Note: the PDK is modified. The flow below ran on IHP SG13G2 with a modified .lib file, in which the cells' delays, pin capacitances and power were randomly rescaled. The results are therefore not those of the original IHP SG13G2. The other PDK files (.lef, .gds, wire RC) are unchanged.

`src/rtl/rf_wr_arbiter.sv`:
```
// -----------------------------------------------------------------------------
// rf_wr_arbiter
//
// Two-requester write arbiter in front of a single register-file write port.
// Requester 0 is the ALU writeback path, requester 1 the multi-cycle mul/div
// unit. At most one write is accepted per cycle. Contention is resolved
// round-robin against last_gnt. The accepted write appears on the registered
// wr_* outputs one cycle later. Writes to register 0 are accepted but leave
// wr_en low.
//
// Ports:
//   clk, rst              rising-edge clock, synchronous active-high reset
//   valid0/addr0/data0    requester 0 write request (held until accepted)
//   ready0                requester 0 accepted this cycle (combinational)
//   valid1/addr1/data1    requester 1 write request (held until accepted)
//   ready1                requester 1 accepted this cycle (combinational)
//   stall                 register-file port busy; nothing is accepted
//   wr_en/wr_addr/wr_data registered register-file write port
//   sel                   registered port index of the last accepted write
//   last_gnt              round-robin pointer: port granted most recently
// -----------------------------------------------------------------------------
module rf_wr_arbiter (
  input  logic        clk,
  input  logic        rst,
  input  logic        valid0,
  input  logic [4:0]  addr0,
  input  logic [31:0] data0,
  output logic        ready0,
  input  logic        valid1,
  input  logic [4:0]  addr1,
  input  logic [31:0] data1,
  output logic        ready1,
  input  logic        stall,
  output logic        wr_en,
  output logic [4:0]  wr_addr,
  output logic [31:0] wr_data,
  output logic        sel,
  output logic        last_gnt
);

  logic        xfer;
  logic [4:0]  xfer_addr;
  logic [31:0] xfer_data;

  // Grant decision. The grant depends only on the valids, stall, rst and the
  // round-robin pointer, so address and data never feed back into the ready
  // paths. Under contention the port that did not win last time goes first.
  // The two readies are therefore mutually exclusive by construction.
  always_comb begin
    ready0 = 1'b0;
    ready1 = 1'b0;
    if (!rst && !stall) begin
      if (valid0 && valid1) begin
        ready0 = last_gnt;
        ready1 = ~last_gnt;
      end else begin
        ready0 = valid0;
        ready1 = valid1;
      end
    end
  end

  // Select the winning requester's address and data for the output register.
  // When there is no transfer, the mux value is ignored.
  always_comb begin
    xfer      = ready0 | ready1;
    xfer_addr = ready1 ? addr1 : addr0;
    xfer_data = ready1 ? data1 : data0;
  end

  // Output register and round-robin pointer.
  // Reset leaves last_gnt at 1 so that port 0 wins the first contention.
  // A write to register 0 still updates addr/data/sel/last_gnt, but wr_en
  // stays low, so the register file discards it.
  // Idle and stalled cycles only drop wr_en. All other state is held, which
  // is also what freezes arbitration order across a stall.
  always_ff @(posedge clk) begin
    if (rst) begin
      wr_en    <= 1'b0;
      wr_addr  <= 5'd0;
      wr_data  <= 32'd0;
      sel      <= 1'b0;
      last_gnt <= 1'b1;
    end else if (xfer) begin
      wr_en    <= (xfer_addr != 5'd0);
      wr_addr  <= xfer_addr;
      wr_data  <= xfer_data;
      sel      <= ready1;
      last_gnt <= ready1;
    end else begin
      wr_en    <= 1'b0;
    end
  end

endmodule
```
`config.mk`:
```
export PLATFORM = ihp-sg13g2
export DESIGN_NAME = rf_wr_arbiter
export DESIGN_NICKNAME = d
export VERILOG_FILES = /design/src/rtl/rf_wr_arbiter.sv
export SDC_FILE = /design/constraint.sdc
export NUM_CORES = 1
export LEC_CHECK = 0
export ABC_CLOCK_PERIOD_IN_PS = 2540
export BUFFER_PORTS_ARGS = -buffer_cell sg13g2_buf_2
export CORE_ASPECT_RATIO = 0.8
export CORE_MARGIN = 20
export CORE_UTILIZATION = 45
export CTS_CLUSTER_SIZE = 5
export DETAILED_ROUTE_END_ITERATION = 8
export LIB_FILES = /design/modified/sg13g2_stdcell_typ_1p20V_25C.lib
export PLACE_DENSITY = 0.77
export SLEW_MARGIN = 20
export SYNTH_ARGS = -nofsm -noshare
export SYNTH_HDL_FRONTEND = slang
export SYNTH_SLANG_ARGS = --single-unit
```
`constraint.sdc`:
```
create_clock -name clk -period 2.54 [get_ports clk]
set_input_delay 0 -clock clk [delete_from_list [all_inputs] [get_ports clk]]
set_output_delay 0 -clock clk [all_outputs]
set_load 0.005 [all_outputs]
```
`ihp-sg13g2_excerpts/config.mk`:
```
# From ihp-sg13g2/config.mk (excerpt)
# A value set with ?= is a default, which the design's own settings replace.
export DONT_USE_CELLS += \
sg13g2_lgcp_1 \
sg13g2_sighold \
sg13g2_slgcp_1 \
sg13g2_dfrbp_2
export IO_PLACER_V ?= Metal2
export IO_PLACER_H ?= Metal3
export CORE_MARGIN ?= 17.5
export PLACE_DENSITY ?= 0.65
export MIN_ROUTING_LAYER    ?= Metal2
export MAX_ROUTING_LAYER    ?= Metal5
```
`ihp-sg13g2_excerpts/tech.lef`:
```
# From ihp-sg13g2/lef/sg13g2_tech.lef (excerpt)
LAYER Metal2
  TYPE ROUTING ;
  DIRECTION VERTICAL ;
  PITCH 0.48 ;
  WIDTH 0.20 ;
END Metal2
LAYER Metal3
  TYPE ROUTING ;
  DIRECTION HORIZONTAL ;
  PITCH 0.42 ;
  WIDTH 0.20 ;
END Metal3
LAYER Metal4
  TYPE ROUTING ;
  DIRECTION VERTICAL ;
  PITCH 0.48 ;
  WIDTH 0.20 ;
END Metal4
LAYER Metal5
  TYPE ROUTING ;
  DIRECTION HORIZONTAL ;
  PITCH 0.42 ;
  WIDTH 0.20 ;
END Metal5
# From ihp-sg13g2/lef/sg13g2_stdcell.lef (excerpt)
SITE CoreSite
  CLASS CORE ;
  SIZE 0.48 BY 3.78 ;
END CoreSite
```
`ihp-sg13g2_excerpts/setRC.tcl`:
```
# From ihp-sg13g2/setRC.tcl (excerpt)
# Resistance in kohm and capacitance in pF, per um of wire. Final timing uses extracted values instead.
set_layer_rc -layer Metal2 -resistance 2.53519E-03 -capacitance 1.69121E-04
set_layer_rc -layer Metal3 -resistance 1.54329E-03 -capacitance 1.82832E-04
set_layer_rc -layer Metal4 -resistance 6.31424E-04 -capacitance 1.66454E-04
set_layer_rc -layer Metal5 -resistance 6.84051E-04 -capacitance 8.57431E-05
set_wire_rc -signal -resistance 2.07259E-03 -capacitance 1.73072E-04
set_wire_rc -clock -resistance 2.48603E-03 -capacitance 1.44812E-04
```
`ihp-sg13g2_excerpts/modified/cells.lib`:
```
/* Modified .lib (not the original IHP SG13G2 values) */
/* Excerpt of the modified library that the flow read. It holds, for a selection of cell families,
   the type with the most total area after synthesis of run 1. Some cells of the worst setup path
   after synthesis of run 1 are included. Delay tables are given for some arcs of that path, cut to
   the rows and columns near its slews and loads. Of an arc's conditions, only those that set its
   delay on the path are kept. Further tables are examples, with their first few index points only.
   Everything else is left out. */
/* /design/modified/sg13g2_stdcell_typ_1p20V_25C.lib (modified) */
library (sg13g2_stdcell_typ_1p20V_25C) {
  delay_model : table_lookup;
  capacitive_load_unit (1,pf);
  leakage_power_unit : "1pW";
  time_unit : "1ns";
  voltage_unit : "1V";
  nom_voltage : 1.2;
  power_lut_template (POWER_7x7ds1) {
    variable_1 : input_transition_time;
    variable_2 : total_output_net_capacitance;
  }
  lu_table_template (TIMING_DELAY_7x7ds1) {
    variable_1 : input_net_transition;
    variable_2 : total_output_net_capacitance;
  }
  power_lut_template (passive_POWER_7x1ds1) {
    variable_1 : input_transition_time;
  }
  cell (sg13g2_a221oi_1) {
    area : 14.5152;
    cell_leakage_power : 67.8781;
    pin (Y) {
      direction : "output";
      function : "!((A1*A2)+(B1*B2)+C1)";
      timing () {
        related_pin : "B2";
        timing_sense : negative_unate;
        timing_type : combinational;
        when : "(A1 * !A2 * B1 * !C1)";
        cell_rise (TIMING_DELAY_7x7ds1) {
          index_1 ("0.0186, 0.0966, 0.174");
          index_2 ("0.001, 0.0234, 0.039");
          values ( \
            "0.12129, 0.346797, 0.501893", \
            "0.153982, 0.381477, 0.536949", \
            "0.177963, 0.411705, 0.567366" \
          );
        }
      }
      internal_power () {
        related_pin : "C1";
        rise_power (POWER_7x7ds1) {
          index_1 ("0.0186, 0.0966");
          index_2 ("0.001, 0.0234");
          values ( \
            "0.00371819, 0.00402994", \
            "0.00357524, 0.0037915" \
          );
        }
      }
    }
    pin (A1) {
      direction : "input";
      capacitance : 0.00261056;
    }
    pin (A2) {
      direction : "input";
      capacitance : 0.00264217;
    }
    pin (B1) {
      direction : "input";
      capacitance : 0.00257359;
    }
    pin (B2) {
      direction : "input";
      capacitance : 0.00265812;
    }
    pin (C1) {
      direction : "input";
      capacitance : 0.00251319;
    }
  }
  cell (sg13g2_and2_1) {
    area : 9.072;
    cell_leakage_power : 53.6679;
    pin (X) {
      direction : "output";
      function : "(A*B)";
      timing () {
        related_pin : "B";
        timing_sense : positive_unate;
        timing_type : combinational;
        cell_fall (TIMING_DELAY_7x7ds1) {
          index_1 ("0.0186, 0.0966, 0.174");
          index_2 ("0.001, 0.0234");
          values ( \
            "0.0718904, 0.138019", \
            "0.113918, 0.18137", \
            "0.141409, 0.210437" \
          );
        }
      }
      internal_power () {
        related_pin : "B";
        rise_power (POWER_7x7ds1) {
          index_1 ("0.0186, 0.0966");
          index_2 ("0.001, 0.0234, 0.039");
          values ( \
            "0.0125551, 0.0132018, 0.0132055", \
            "0.012159, 0.0127379, 0.0128927" \
          );
        }
      }
    }
    pin (A) {
      direction : "input";
      capacitance : 0.00294937;
    }
    pin (B) {
      direction : "input";
      capacitance : 0.0029419;
    }
  }
  cell (sg13g2_buf_2) {
    area : 9.072;
    cell_leakage_power : 70.8025;
    pin (X) {
      direction : "output";
      function : "A";
      timing () {
        related_pin : "A";
        timing_sense : positive_unate;
        timing_type : combinational;
        cell_fall (TIMING_DELAY_7x7ds1) {
          index_1 ("0.0186, 0.0966");
          index_2 ("0.001, 0.0468");
          values ( \
            "0.0775306, 0.155661", \
            "0.123607, 0.203389" \
          );
        }
      }
    }
    pin (A) {
      direction : "input";
      capacitance : 0.00280261;
    }
  }
  cell (sg13g2_dfrbpq_1) {
    area : 48.9888;
    cell_leakage_power : 188.891;
    pin (Q) {
      direction : "output";
      function : "IQ";
      timing () {
        related_pin : "CLK";
        timing_sense : non_unate;
        timing_type : rising_edge;
        cell_fall (TIMING_DELAY_7x7ds1) {
          index_1 ("0.0186, 0.0966");
          index_2 ("0.001, 0.0234, 0.039");
          values ( \
            "0.111085, 0.150565, 0.175486", \
            "0.138164, 0.177734, 0.202754" \
          );
        }
      }
    }
    pin (CLK) {
      direction : "input";
      capacitance : 0.00243732;
      internal_power () {
        rise_power (passive_POWER_7x1ds1) {
          index_1 ("0.0186, 0.0966");
          values ( \
            "0.013698, 0.013219" \
          );
        }
      }
    }
    pin (D) {
      direction : "input";
      capacitance : 0.00124927;
    }
    pin (RESET_B) {
      direction : "input";
      capacitance : 0.00447626;
    }
    ff (IQ,IQN) {
      clear : "RESET_B'";
      clocked_on : "CLK";
      next_state : "D";
    }
  }
  cell (sg13g2_inv_4) {
    area : 10.8864;
    cell_leakage_power : 123.426;
    pin (Y) {
      direction : "output";
      function : "!(A)";
      timing () {
        related_pin : "A";
        timing_sense : negative_unate;
        timing_type : combinational;
        cell_rise (TIMING_DELAY_7x7ds1) {
          index_1 ("0.0186, 0.0966");
          index_2 ("0.001, 0.0936, 0.156");
          values ( \
            "0.0173784, 0.087786, 0.132929", \
            "0.0323086, 0.131897, 0.178786" \
          );
        }
      }
    }
    pin (A) {
      direction : "input";
      capacitance : 0.0133531;
    }
  }
  cell (sg13g2_nand2b_1) {
    area : 9.072;
    cell_leakage_power : 92.605;
    pin (Y) {
      direction : "output";
      function : "!(!A_N*B)";
      timing () {
        related_pin : "A_N";
        timing_sense : positive_unate;
        timing_type : combinational;
        cell_fall (TIMING_DELAY_7x7ds1) {
          index_1 ("0.0186, 0.0966");
          index_2 ("0.001, 0.0234");
          values ( \
            "0.0507467, 0.128536", \
            "0.0768351, 0.155104" \
          );
        }
      }
    }
    pin (A_N) {
      direction : "input";
      capacitance : 0.00264577;
    }
    pin (B) {
      direction : "input";
      capacitance : 0.00356994;
    }
  }
  cell (sg13g2_nor3_1) {
    area : 9.072;
    cell_leakage_power : 51.3454;
    pin (Y) {
      direction : "output";
      function : "!(A+B+C)";
      timing () {
        related_pin : "B";
        timing_sense : negative_unate;
        timing_type : combinational;
        cell_fall (TIMING_DELAY_7x7ds1) {
          index_1 ("0.0966, 0.174, 0.3294");
          index_2 ("0.001, 0.0234, 0.039");
          values ( \
            "0.0710788, 0.157971, 0.203804", \
            "0.0913741, 0.203142, 0.256824", \
            "0.118368, 0.27118, 0.339697" \
          );
        }
      }
    }
    pin (A) {
      direction : "input";
      capacitance : 0.00361318;
    }
    pin (B) {
      direction : "input";
      capacitance : 0.00362671;
    }
    pin (C) {
      direction : "input";
      capacitance : 0.00347851;
    }
  }
  cell (sg13g2_o21ai_1) {
    area : 9.072;
    cell_leakage_power : 48.1232;
    pin (Y) {
      direction : "output";
      function : "!((A1+A2)*B1)";
      timing () {
        related_pin : "A1";
        timing_sense : negative_unate;
        timing_type : combinational;
        cell_rise (TIMING_DELAY_7x7ds1) {
          index_1 ("0.0186, 0.0966");
          index_2 ("0.001, 0.0234");
          values ( \
            "0.046789, 0.156539", \
            "0.0667438, 0.179222" \
          );
        }
      }
    }
    pin (A1) {
      direction : "input";
      capacitance : 0.00300068;
    }
    pin (A2) {
      direction : "input";
      capacitance : 0.00297313;
    }
    pin (B1) {
      direction : "input";
      capacitance : 0.00285657;
    }
  }
  cell (sg13g2_or4_1) {
    area : 14.5152;
    cell_leakage_power : 93.0817;
    pin (X) {
      direction : "output";
      function : "(A+B+C+D)";
      timing () {
        related_pin : "A";
        timing_sense : positive_unate;
        timing_type : combinational;
        cell_rise (TIMING_DELAY_7x7ds1) {
          index_1 ("0.0186, 0.0966");
          index_2 ("0.001, 0.0234");
          values ( \
            "0.0641725, 0.130331", \
            "0.105098, 0.171112" \
          );
        }
      }
    }
    pin (A) {
      direction : "input";
      capacitance : 0.00232906;
    }
    pin (B) {
      direction : "input";
      capacitance : 0.00224744;
    }
    pin (C) {
      direction : "input";
      capacitance : 0.00221795;
    }
    pin (D) {
      direction : "input";
      capacitance : 0.00214406;
    }
  }
  cell (sg13g2_tiehi) {
    area : 7.2576;
    cell_leakage_power : 33.6783;
    pin (L_HI) {
      direction : "output";
      function : "1";
    }
  }
}
```
# results with the modified .lib
==> Word level (Yosys, flattened, before mapping) <==
Cells that the tools add are included.
{ "totals": {"ff_bits": 40, "wordCells": 20} }
{ "classes": {"n_mux": 6, "bitwise": 3, "reduce_logical": 6} }
{ "ops": {"columns": ["cell", "count"], "rows": [
  ["$mux W32", 1],
  ["$mux W5", 1],
  ["$reduce_bool A5 Y1", 1],
  ["$mux W1", 4],
  ["$logic_and A1 B1 Y1", 2],
  ["$logic_not A1 Y1", 2],
  ["$not A1 Y1", 2],
  ["$reduce_or A2 Y1", 1],
  ["$or A1 B1 Y1", 1]
]} }

==> Depth between registers and ports, before layout <==
Gate-level depths: netlist of run 1.
{ "logic_depth": {"ltp_word": 6, "mapped_depth": 8, "depth_no_buf": 5} }

==> Worst setup path after synthesis of run 1 <==
Ideal clock, no wire load.
{ "synth_timing": {"path_type": "register to register", "start": "reg last_gnt", "end": "reg wr_addr[0]", "setup_ps": 97, "arrival_time_ps": 817, "required_ps": 2443, "slack_ps": 1626, "stages_incl_launch_ff": 7, "n_path_buf": 2, "period_less_slack_ps": 914, "path_cell_list": "dfrbpq_1 -> nand2b_1 -> and2_1 -> buf_2 -> buf_2 -> a221oi_1 -> nor3_1"} }
{ "synth_between": {"elab_chain_len": 4, "elab_cells_between_ends": 7, "classes_between": "5 x mux; 2 x bitwise"} }
{ "synth_rtl": {"columns": ["item", "line", "source"], "rows": [
  ["start, declared", "38", "output logic last_gnt"],
  ["start signal, assigned", "89", "last_gnt <= ready1;"],
  ["$not A1 Y1", "55", "ready1 = ~last_gnt;"],
  ["$mux W1", "53", "if (valid0 && valid1) begin"],
  ["$mux W1", "52", "if (!rst && !stall) begin"],
  ["$mux W5 or $or A1 B1 Y1 (tied branches)", "67, 66", null],
  ["end signal, assigned", "86", "wr_addr <= xfer_addr;"],
  ["end, declared", "35", "output logic [4:0] wr_addr,"]
]} }
Several ways; a longest one is shown, not always the timed one.
A chain may end at the register's enable or synchronous reset.

==> Worst setup path after layout of run 1 <==
{ "layout_timing": {"start": "in rst", "end": "reg wr_en"} }
{ "layout_between": {"elab_chain_len": 6, "elab_cells_between_ends": 9, "classes_between": "3 x mux; 2 x bitwise; 4 x reduce/logical"} }
{ "layout_rtl": {"columns": ["item", "line", "source"], "rows": [
  ["start, declared", "24", "input logic rst,"],
  ["$logic_not A1 Y1", "52", null],
  ["$logic_and A1 B1 Y1", "52", null],
  ["$mux W1", "52", null],
  ["$or A1 B1 Y1", "66", "xfer = ready0 | ready1;"],
  ["$not A1 Y1 (no source line)", null, null],
  ["$reduce_or A2 Y1 (no source line)", null, null],
  ["end signal, assigned", "85", "wr_en <= (xfer_addr != 5'd0);"],
  ["end, declared", "34", "output logic wr_en,"]
]} }
Several ways; a longest one is shown, not always the timed one.

==> The excerpt's cells in the synthesized netlist of run 1 <==
{ "synth_cell_usage": {"columns": ["cell", "count", "area_um2"], "rows": [
  ["dfrbpq_1", 40, 1959.6],
  ["a221oi_1", 37, 537.1],
  ["and2_1", 38, 344.7],
  ["nor3_1", 37, 335.7],
  ["buf_2", 11, 99.8],
  ["o21ai_1", 3, 27.2],
  ["nand2b_1", 2, 18.1],
  ["or4_1", 1, 14.5],
  ["inv_4", 1, 10.9],
  ["tiehi", 1, 7.3],
  ["types not in the excerpt (11)", 60, 546.1],
  ["all cells", 231, 3901.0]
]} }

==> Cell delays on the worst setup path before layout of run 1 <==
Ideal clock, no wire load.
{ "synth_path_start": {"path_type": "register to register", "launch_clock_arrival_ns": 0.0000} }
{ "synth_path_arcs": {"columns": ["cell", "arc", "edges", "input_transition_ns", "load_pF", "arc_delay_ns"], "rows": [
  ["dfrbpq_1", "CLK to Q", "rise to fall", 0.0000, 0.0143, 0.1281],
  ["nand2b_1", "A_N to Y", "fall to fall", 0.0379, 0.0062, 0.0755],
  ["and2_1", "B to X", "fall to fall", 0.0416, 0.0028, 0.0895],
  ["buf_2", "A to X", "fall to fall", 0.0246, 0.0265, 0.1246],
  ["buf_2", "A to X", "fall to fall", 0.0669, 0.0260, 0.1493],
  ["a221oi_1", "B2 to Y", "fall to rise", 0.0672, 0.0036, 0.1681],
  ["nor3_1", "B to Y", "rise to fall", 0.1319, 0.0013, 0.0815]
]} }
{ "synth_capture": {"arrival_time_ns": 0.8166, "required_ns": 2.4430, "slack_ns": 1.6264} }

# results with the modified .lib
==> impl_summary.md, run 1 <==
Die
The initial cell density of the core is 47.4%. The area of the die is 17,800 µm². The count of inserted tapcells is 0. For this design the top-level I/O count stands at 121. The die extent in y is 123 µm. The area of the core region is 8230 µm². The floorplan has 21 rows. The die is 144 µm wide.

Placement
The final weighted congestion in routability-driven placement is 0.590. The number of placed instances, taps included, is 399. Buffers placed on the I/O ports in this run total 120. After legalization and detailed placement, the total HPWL measured 8.87 mm.

Drt
The total wire length is 11.3 mm. Detailed routing inserted a total of 2,409 vias. The detailed-route vias per instance is 5.37. For this block, wires on Metal2 add up to 5.57 mm. The number of routed nets with antenna violations is 0. The first TritonRoute pass finished after 5 iterations. The routed design uses 5.68 mm of Metal3 wire. The wire length on Metal4 is 66 µm. The routed wirelength normalized by instance count is 25.2 µm. For this run, design rule violations remaining after detail routing come to 0.

The number of design-rule violations left by the first detailed-router iteration is 122.

Clocking
TritonCTS created 9 clock buffers. In this run the deepest clock path goes through 2 buffers. The number of sinks handled by clock tree synthesis is 40.

The TritonCTS clock tree is done. The clock insertion delay at the later pin of the skew report is 0.30 ns. The number of gates resized after CTS was 0. The buffer cell driving the clock tree root is sg13g2_buf_4.

CTS built an H-tree with a depth of 3. The register clock-pin slew on the reported worst setup and hold paths is 0.05 ns.

Status
The flow ran to the end, and the final reports show no timing, DRC or antenna violations.

Timing
The final critical path takes up 88.0% of the cycle. The count of final max-slew check failures is 0. The max-fanout violation count is 0.

The maximum operating frequency is 447 MHz. In the final timing run, aggregate negative setup slack is 0 ns. Between clock sinks in the finished design, the worst skew comes to 0.00549 ns. The number of endpoints with negative hold slack in the final report is 0. Setup violations remaining at the end of the flow were counted as 0. The slew at the pin closest to its max-slew limit is 0.266 ns. Setup repair after global routing left no endpoint under its margin. The final critical path time including I/O delays and setup is 2.24 ns. The max-slew headroom at the worst pin is 89.4%.

Layout
Cells with a size suffix above 1 make up 29.4% of the layout. The final cell count without fillers is 449. The post-layout net count is 530. The area growth from synthesis to final layout is 54.5%.

The diode insertion count for antenna repair is 0. The core occupancy in the finished layout is 73.2%.

Yosys
The leading register cell type out of synthesis is sg13g2_dfrbpq_1. After synthesis, the most frequently instantiated cells are sg13g2_dfrbpq_1 (40), sg13g2_and2_1 (38), sg13g2_a221oi_1 (37), sg13g2_nor2_1 (37), sg13g2_nor3_1 (37). The area share of the largest cell type after synthesis is 50.2%. The average instance area after synthesis is 16.9 µm². By area the synthesized netlist is led by sg13g2_dfrbpq_1 (50%), sg13g2_a221oi_1 (14%), sg13g2_and2_1 (8.8%).

The number of register bits inferred by synthesis is 40. The netlist uses 21 different library cells. For this run, the number of Yosys warnings is 1.

The share of synthesized area occupied by flip-flops and latches is 50.2%. Synthesis produced a netlist whose cell count is 231. In the post-synthesis netlist, the cell with the most instances is sg13g2_dfrbpq_1. The synthesized netlist occupies a cell area of 3900 µm².

The biggest area consumer among synthesized cells is sg13g2_dfrbpq_1.

Pwr
Dividing total power by cell area gives a power density of 282 nW/µm². The maximum ir drop on the vdd rail is 2700 µV. The leakage power is 0.0905 µW.

Setup path
Walking the worst path, the cells encountered are dlygate4sd3_1, buf_2, nor2_2, nand3_1, inv_4, buf_1, buf_2, o21ai_1, dlygate4sd3_1, o21ai_1, dlygate4sd3_1. The logic depth of the worst path, buffers included is 11. On the worst path, the slowest cell contributes a delay of 0.47 ns. The kind of start point of the critical path is an input port. The most common cell type on the critical path is sg13g2_dlygate4sd3_1. STA classifies the critical path endpoint as a register.

The family with the most delay on the worst path is buffers and inverters. STA puts the critical path data required time at 2.76 ns. Among all stages on the critical path, the largest delay is contributed by sg13g2_dlygate4sd3_1. The worst reg2reg path depth is 9. The class of the most critical setup path is in -> reg. Of all nets on the critical path, the largest fanout is 7. Data on the critical path arrives at its endpoint at 2.45 ns. The buffering stage count on the worst path with inverters included is 7.

Flow run
Max-cap violations in this run came to 0.

Min path
In this run the worst hold path is classified as in -> reg. The worst hold path passes through 4 cells.

Global route
The largest net degree at the start of global routing is 9. The number of global-route vias before repair was 2,607. The wire length of the first global-routing pass is 17.4 mm. The remaining global-route overflow is 0. Across every metal layer, demand over resource in global routing totals 8.72%. The initial antenna violation count was 0.
worst reg2reg max path: stages, from the launching register on:
cell	delay (ns)
sg13g2_dfrbpq_1	0.15
sg13g2_nand2_1	0.03
sg13g2_nand3_1	0.23
sg13g2_inv_4	0.09
sg13g2_buf_1	0.22
sg13g2_buf_2	0.19
sg13g2_o21ai_1	0.04
sg13g2_dlygate4sd3_1	0.47
sg13g2_o21ai_1	0.03
sg13g2_dlygate4sd3_1	0.47
final timing paths:
path	start	slack, ns	end
max	rst	0.30	wr_en
max reg2reg	last_gnt	0.53	wr_en
min reg2reg	sel	0.22	sel
min	data0[0]	0.04	wr_data[0]
logic make-up (layout without fill, tap and decap cells):
family / count (synthesis) / in the layout / share of synthesized area, %
simple gates: 123 / 123 / 27.1
compound gates: 40 / 40 / 14.5
flops: 40 / 40 / 50.2
buf+inv: 27 / 206 / 8.00
other cells: 1 / 40 / 0.186
through the flow:
step	hold WS (ns)	power [µW]	setup slack [ns]	area (µm²)
finish	0.0398	1700	0.305	6030
global route	0.0220	1750	0.203	6030
CTS	0.0270	1710	0.318	6030
detailed placement	0.191	1340	0.893	5230
global placement	0.192	1330	0.996	5230
floorplan	0.0949	1230	1.63	4180
report_power, final:
group	internal (µW)	switching (µW)
Sequential	1110	12.9
Clock	193	127
Combinational	171	88.8
area by class of cell:
type	instances	area, µm²
multi-input cells	163	1620
flip-flops and latches	40	1960
clock buffers	9	131
repair buffers	195	2010
inverters	2	16.3
fillers	376	2200
tie cells	40	290
routing by layer:
layer   up-vias  global-route usage [%]  part of all wire (%)
Metal1     1266                       -                     -
Metal2     1121                    19.8                    49
Metal3       22                    15.6                    50
Metal4        0                       0                  0.58
Metal5        -                       0                     0
flip-flops by register name, summed over array words and instances, names as in the netlist:
signal / cells
wr_addr: 5
wr_data: 32
last_gnt: 1
sel: 1
wr_en: 1
layout by cell type (no fill, tap or decap):
master	n
sg13g2_nor2_2	1
sg13g2_a221oi_1	37
sg13g2_nand3b_1	1
sg13g2_nand3_1	2
sg13g2_or4_1	1
sg13g2_o21ai_1	3
sg13g2_dfrbpq_1	40
sg13g2_inv_1	1
sg13g2_buf_2	121
sg13g2_nor3_1	37
sg13g2_dlygate4sd3_1	41
sg13g2_buf_4	9
sg13g2_nand2b_1	2
sg13g2_buf_1	33
sg13g2_and2_1	38
sg13g2_inv_4	1
sg13g2_nor4_1	1
sg13g2_nor2b_1	1
sg13g2_nand2_1	2
sg13g2_nor2_1	37
sg13g2_tiehi	40
repair_timing:
item / in CTS / in global routing
hold buffers: 41 / 0
setup buffers: 0 / 0
endpoints found under the hold margin: 39 / 0
Note: power is estimated with default switching activity, not from simulation.
==> inputs of run 2 (changes only) <==
- CORE_UTILIZATION: 45 -> 51
- PLACE_DENSITY: 0.77 -> 0.86
# results with the modified .lib
==> impl_summary.md, run 2 (synthesized netlist as in run 1, its figures left out) <==
Layout
The area growth from synthesis to final layout is 54.5% (unchanged). The fraction of final layout cells with drive strength greater than 1 is 29.2% (-0.16 points). The number of flip-flops under the largest register name is 32 (unchanged).

In the final layout, the registers with the most flip-flops are wr_data (32), wr_addr (5). The register with the highest flop count is wr_data. The post-layout net count was 529 (-0.19%). The cell area after layout was 6030 µm² (unchanged). Leaving out fill and tap cells, the most frequent cells in the layout are sg13g2_buf_2 (120), sg13g2_dlygate4sd3_1 (42), sg13g2_dfrbpq_1 (40), sg13g2_tiehi (40), sg13g2_and2_1 (38). The diode insertion count for antenna repair is 0 (unchanged).

The most common cell after layout, fill and taps aside is sg13g2_buf_2. The number of filler cells placed in the layout is 234 (-38%).

Flow run
The number of maximum-capacitance constraint violations is 0 (unchanged).

Timing
The slew at the pin closest to its max-slew limit is 0.280 ns (+0.0139 ns). The final critical path time including I/O delays and setup is 2.14 ns (-0.0969 ns). The number of failing setup endpoints in the final timing report is 0 (unchanged). The share of the clock period used by the worst path after layout is 84.2% (-3.8 points). The aggregate negative setup slack is 0 ns (unchanged).

Setup repair after global routing left no endpoint under its margin. The maximum operating frequency is 468 MHz (+4.5%). The number of endpoints with negative hold slack in the final report is 0 (unchanged). The max-slew headroom at the worst pin is 88.8% (-0.56 points). The count of final max-slew check failures is 0 (unchanged). The setup clock skew after layout is 0.00491 ns (-0.000575 ns). The max-fanout violation count is 0 (unchanged).

Drt
The wire length on Metal3 is 5.17 mm (-9.0%). The routed wirelength normalized by instance count is 26.3 µm (+4.3%). The number of vias after detailed routing was 2,470 (+2.5%). The detailed-routing wirelength on Metal2 is 5.97 mm (+7.3%). The wire length on Metal4 was 634 µm (+860%). The total iterations of the first detailed-routing run was 4 (-1). The number of design-rule violations left by the first detailed-router iteration is 163 (+34%).

The remaining design rule violation count is 0 (unchanged). The number of routed nets with antenna violations is 0 (unchanged). The detailed-route vias per instance is 5.51 (+2.8%).

The total wire length was 11.8 mm (+4.1%).

Die
The area of the core region is 7000 µm² (-15%). The area of the die is 16,300 µm² (-8.3%). The die extent in y is 118 µm (-4.1%).

The number of top-level pins is 121 (unchanged). The die span in x is 138 µm (-4.4%). The count of inserted tapcells is 0 (unchanged). The cell row count is 19 (-9.5%). The initial cell density of the core came to 55.7% (+8.3 points).

Pwr
The portion of total power attributed to sequential cells came to 65.5% (-0.4 points). The net switching share of the total power is 13.9% (+0.41 points). The maximum ir drop on the vdd rail is 3350 µV (+24%). The leakage power is 0.0515 µW (-43%). The power share of the combinational group was 15.3% (about the same). The power density over the cells came to 284 nW/µm² (+0.51%). The switching power summed over all nets is 237 µW (+3.5%). The cell-internal power is 1470 µW (about the same). The portion of total power attributed to the clock network came to 19.1% (+0.3 points).

Setup path
Traced cell by cell, the critical path runs through dlygate4sd3_1, buf_2, nand2_1, nand3_1, inv_4, buf_1, buf_1, o21ai_1, dlygate4sd3_1, o21ai_1, dlygate4sd3_1. The slowest library cell on the worst path is sg13g2_dlygate4sd3_1. The capture point of the worst path is wr_en.

STA classifies the critical path startpoint as an input port. The capture instance of the worst register-to-register path is wr_en. The worst register-to-register path begins at last_gnt. The largest driver fanout on the critical path is 7 (unchanged). The critical path endpoint category is a register.

The largest stage delay on the critical path came to 0.48 ns (about the same). The most common cell type on the critical path is sg13g2_dlygate4sd3_1. The worst reg2reg path depth is 9 (unchanged).

The critical path starts at valid0. The required time of the critical path was 2.76 ns (about the same). The setup path with the least slack is of type in -> reg. The register-to-register setup slack is 0.55 ns (+0.02 ns). The worst endpoint data arrival time is 2.36 ns (-0.09 ns).

Clocking
The clock insertion delay at the later pin of the skew report is 0.30 ns (about the same). The deepest clock path buffer count was 2 (unchanged). The number of sinks handled by clock tree synthesis is 40 (unchanged).

The number of buffers created by CTS is 9 (unchanged). The TritonCTS clock tree is done. The quantity of hold-fixing buffers added after cts is 42 (+2.4%). The register clock-pin slew on the reported worst setup and hold paths was 0.05 ns (about the same). The tree is rooted in a sg13g2_buf_4.

The number of buffers inserted to repair setup after CTS is 0 (unchanged). The level count of the clock H-tree is 3 (unchanged). The post-cts repair resize count is 0 (unchanged).

Global route
The initial antenna violation count is 0 (unchanged). The overall fraction of global-route tracks in use is 10.1% (+1.4 points). The largest net degree at the start of global routing was 9 (unchanged). The remaining global-route overflow is 0 (unchanged).

The number of global-route vias before repair is 2,625 (+0.69%). The wire length of the first global-routing pass is 17.9 mm (+2.8%).

Placement
The post-place instance area was 5210 µm² (-0.31%). The count of input and output buffers is 120 (unchanged). The detailed placer's ending HPWL came to 8.77 mm (-1.2%). The final weighted congestion in routability-driven placement is 0.591 (+0.19%).

Status
The run finished with clean final reports.

Min path
The class of the tightest hold or removal check is in -> reg.
## run 2: cell type report
| class | count | area, µm² | share of cell area [%] |
|---|---|---|---|
| Tie cell | 40 | 290 | 4.82 |
| Inverter | 2 | 16.3 | 0.271 |
| Sequential cell | 40 | 1960 | 32.5 |
| Multi-Input combinational cell | 163 | 1620 | 26.9 |
| Timing Repair Buffer | 194 | 2010 | 33.3 |
| Clock buffer | 9 | 131 | 2.17 |
## run 2: power by group through the flow
stage               clock network (µW)  logic (µW)  registers [µW]
floorplan                            0        94.2            1130
global placement                     0         197            1130
detailed placement                   0         199            1140
CTS                                333         256            1120
global route                       355         281            1120
finish                             327         262            1120
## run 2: worst max-delay path: cells and delay by family
kind	cells	cell delay, ns
buf+inv	7	2.00
simple gates	2	0.28
compound gates	2	0.08
## run 2: worst min path at each step
stage                         start           to  cells after the start
after floorplan            addr1[2]        wr_en                      2
after global placement     addr1[2]        wr_en                      3
after detailed placement   addr1[2]        wr_en                      3
after CTS                 data0[15]  wr_data[15]                      4
after global routing       data0[8]   wr_data[8]                      4
final                      data0[8]   wr_data[8]                      4
## run 2: metal layers
metal	track usage [%]	up-vias	share of wire [%]
Metal4	0.377	0	5.4
Metal2	26.3	1105	51
Metal1	-	1265	-
Metal3	15.2	100	44
Metal5	0	-	0
## run 2: through the flow
stage | std cells | hold slack, ns | setup WS, ns | power (µW) | util (%)
finish | 448 | 0.0445 | 0.402 | 1710 | 86.1
global route | 448 | 0.0371 | 0.320 | 1760 | 86.1
CTS | 448 | 0.0225 | 0.452 | 1710 | 86.1
detailed placement | 397 | 0.184 | 0.850 | 1330 | 74.4
global placement | 397 | 0.191 | 0.916 | 1330 | 74.4
floorplan | 270 | 0.0949 | 1.63 | 1230 | -
==> inputs of run 3 (changes only) <==
- ABC_CLOCK_PERIOD_IN_PS: 2540 -> 1900
- CORE_UTILIZATION: 51 -> 43
- PLACE_DENSITY: 0.86 -> 0.77
- clock period: 2.54 -> 1.9 ns (I/O delays scaled with it)
# results with the modified .lib
==> impl_summary.md, run 3 (synthesized netlist as in run 1, its figures left out) <==
Timing
Dividing the final minimum period by the clock period gives 85.8%. The max-slew headroom at the worst pin came to 87.9% (-0.90 points). The setup clock skew after layout is 0.00422 ns (-0.000693 ns).

The number of failing setup endpoints in the final timing report is 0 (unchanged). The number of endpoints with negative hold slack in the final report is 0 (unchanged). The worst path needs 1.63 ns of the cycle, external delays included. The aggregate negative setup slack was 0 ns (unchanged).

The slew at the pin closest to its max-slew limit is 0.302 ns (+0.0227 ns). Static timing analysis puts the maximum clock frequency at 613 MHz. The max-fanout violation count is 0 (unchanged).

The count of final max-slew check failures is 0 (unchanged). Setup repair after global routing left no endpoint under its margin. The final setup slack of the worst path was 0.269 ns (-0.133 ns).

Global route
The initial antenna violation count is 0 (unchanged). The overall fraction of global-route tracks in use is 8.64% (-1.4 points). The remaining global-route overflow was 0 (unchanged). The wire length of the first global-routing pass is 17.4 mm (-3.1%). The number of global-route vias before repair came to 2,506 (-4.5%). The largest net degree at the start of global routing came to 9 (unchanged).

Setup path
The worst reg2reg path depth is 7 (-2). The required time of the critical path is 2.12 ns (-0.64 ns). The largest driver fanout on the critical path was 8 (+1). The capture instance of the worst register-to-register path is wr_en. The worst endpoint data arrival time is 1.85 ns (-0.51 ns).

Following the worst setup path forward leads to its endpoint at wr_en. The register-to-register setup slack is 0.27 ns (-0.28 ns). The class of the most critical setup path is reg -> reg. STA classifies the critical path endpoint as a register. The worst setup path is launched from a register. The worst flop-to-flop path startpoint is last_gnt. The origin of the worst setup path is last_gnt.

Layout
More flip-flops sit in one register than any other, and that register is wr_data. In the layout the commonest cells are sg13g2_buf_2 (122), sg13g2_dfrbpq_1 (40), sg13g2_tiehi (40), sg13g2_dlygate4sd3_1 (39), sg13g2_and2_1 (38). The core occupancy in the finished layout came to 71.1% (-15 points).

The largest registers in the layout are wr_data (32), wr_addr (5). The post-layout net count is 527 (-0.38%). The fraction of final layout cells with drive strength greater than 1 is 29.8% (+0.58 points). The area growth from synthesis to final layout is 53.5%.

The diode insertion count for antenna repair is 0 (unchanged). The number of flip-flops under the largest register name is 32 (unchanged). The most common cell after layout, fill and taps aside is sg13g2_buf_2.

Drt
The number of routed nets with antenna violations is 0 (unchanged). The remaining design rule violation count is 0 (unchanged). The detailed-route vias per instance is 5.22 (-5.3%).

The routed wirelength normalized by instance count is 25.9 µm (-1.4%). The number of vias after detailed routing is 2,329 (-5.7%). The number of design-rule violations left by the first detailed-router iteration is 95 (-42%). The total wire length was 11.6 mm (-1.8%). The total iterations of the first detailed-routing run is 4 (unchanged).

Placement
The count of input and output buffers was 120 (unchanged). The final weighted congestion in routability-driven placement is 0.590 (-0.20%). The worst slack at placement is 0.468 ns (-0.382 ns). The detailed placer's ending HPWL is 9.23 mm (+5.3%).

Status
The run finished with clean final reports.

Clocking
The register clock-pin slew on the reported worst setup and hold paths came to 0.05 ns (about the same). The buffer cell driving the clock tree root is sg13g2_buf_4. The number of buffers inserted to repair setup after CTS is 0 (unchanged). The number of buffers created by CTS is 9 (unchanged). The deepest clock path buffer count was 2 (unchanged). The clock insertion delay at the later pin of the skew report is 0.30 ns (about the same). The number of sinks handled by clock tree synthesis is 40 (unchanged). TritonCTS built the clock tree. The level count of the clock H-tree came to 3 (unchanged).

Pwr
The maximum ir drop on the vdd rail came to 3470 µV (+3.6%). The leakage power is 0.0989 µW (+92%). The power density over the cells came to 379 nW/µm² (+34%).

Die
The number of top-level pins is 121 (unchanged). The die span in x is 146 µm (+6.3%). The count of inserted tapcells was 0 (unchanged). The initial cell density of the core is 46.3% (-9.4 points).

The die extent in y was 125 µm (+5.9%). The area of the core region is 8420 µm² (+20%). The cell row count was 21 (+2). The area of the die came to 18,300 µm² (+13%).

Min path
The tightest min-delay check is of the in -> reg type.

Flow run
The number of maximum-capacitance constraint violations is 0 (unchanged).
==> run 3: timing repair <==
action                    CTS  global route
hold buffers               39             0
hold endpoints to repair   38             0
resized for setup           0             0
==> run 3: through the flow <==
step | power (µW) | cell area (µm²) | std cells | hold WS (ns)
3_3_place_gp | 1780 | 5220 | 398 | 0.181
4_1_cts | 2280 | 5990 | 446 | 0.0355
5_1_grt | 2330 | 5990 | 446 | 0.0319
3_5_place_dp | 1790 | 5220 | 398 | 0.190
6_report | 2270 | 5990 | 446 | 0.0520
2_1_floorplan | 1640 | 4180 | 270 | 0.0949
==> run 3: worst max-delay path, stage by stage (launching register included) <==
cell	delay (ns)
sg13g2_dfrbpq_1	0.15
sg13g2_nand2_1	0.03
sg13g2_nand3_1	0.25
sg13g2_inv_4	0.09
sg13g2_o21ai_1	0.04
sg13g2_dlygate4sd3_1	0.47
sg13g2_o21ai_1	0.03
sg13g2_dlygate4sd3_1	0.47
==> run 3: final cells by class <==
class | instances | area, µm²
clock buffer | 9 | 131
tie | 40 | 290
fill | 400 | 2430
inverter | 2 | 16.3
timing repair buffer | 192 | 1970
multi-input combinational | 163 | 1620
sequential | 40 | 1960
==> run 3: per-layer routing <==
layer	wire length, µm	share of wire (%)	track usage, %
Metal2	5560	48	20.3
Metal3	5670	49	14.9
Metal4	270	2.3	0
Metal5	55	0.48	0
==> run 3: power breakdown <==
group          internal (µW)  switching, µW
registers               1480           17.0
clock network            259            171
logic                    225            118
==> run 3: worst min-delay path by stage <==
stage / start / to / slack (ns) / cells past startpoint
floorplan: addr1[2] / wr_en / 0.09 / 2
global placement: addr1[2] / wr_en / 0.18 / 3
detailed placement: addr1[2] / wr_en / 0.19 / 3
CTS: data0[9] / wr_data[9] / 0.04 / 4
global route: data0[0] / wr_data[0] / 0.03 / 4
finish: data0[9] / wr_data[9] / 0.05 / 4
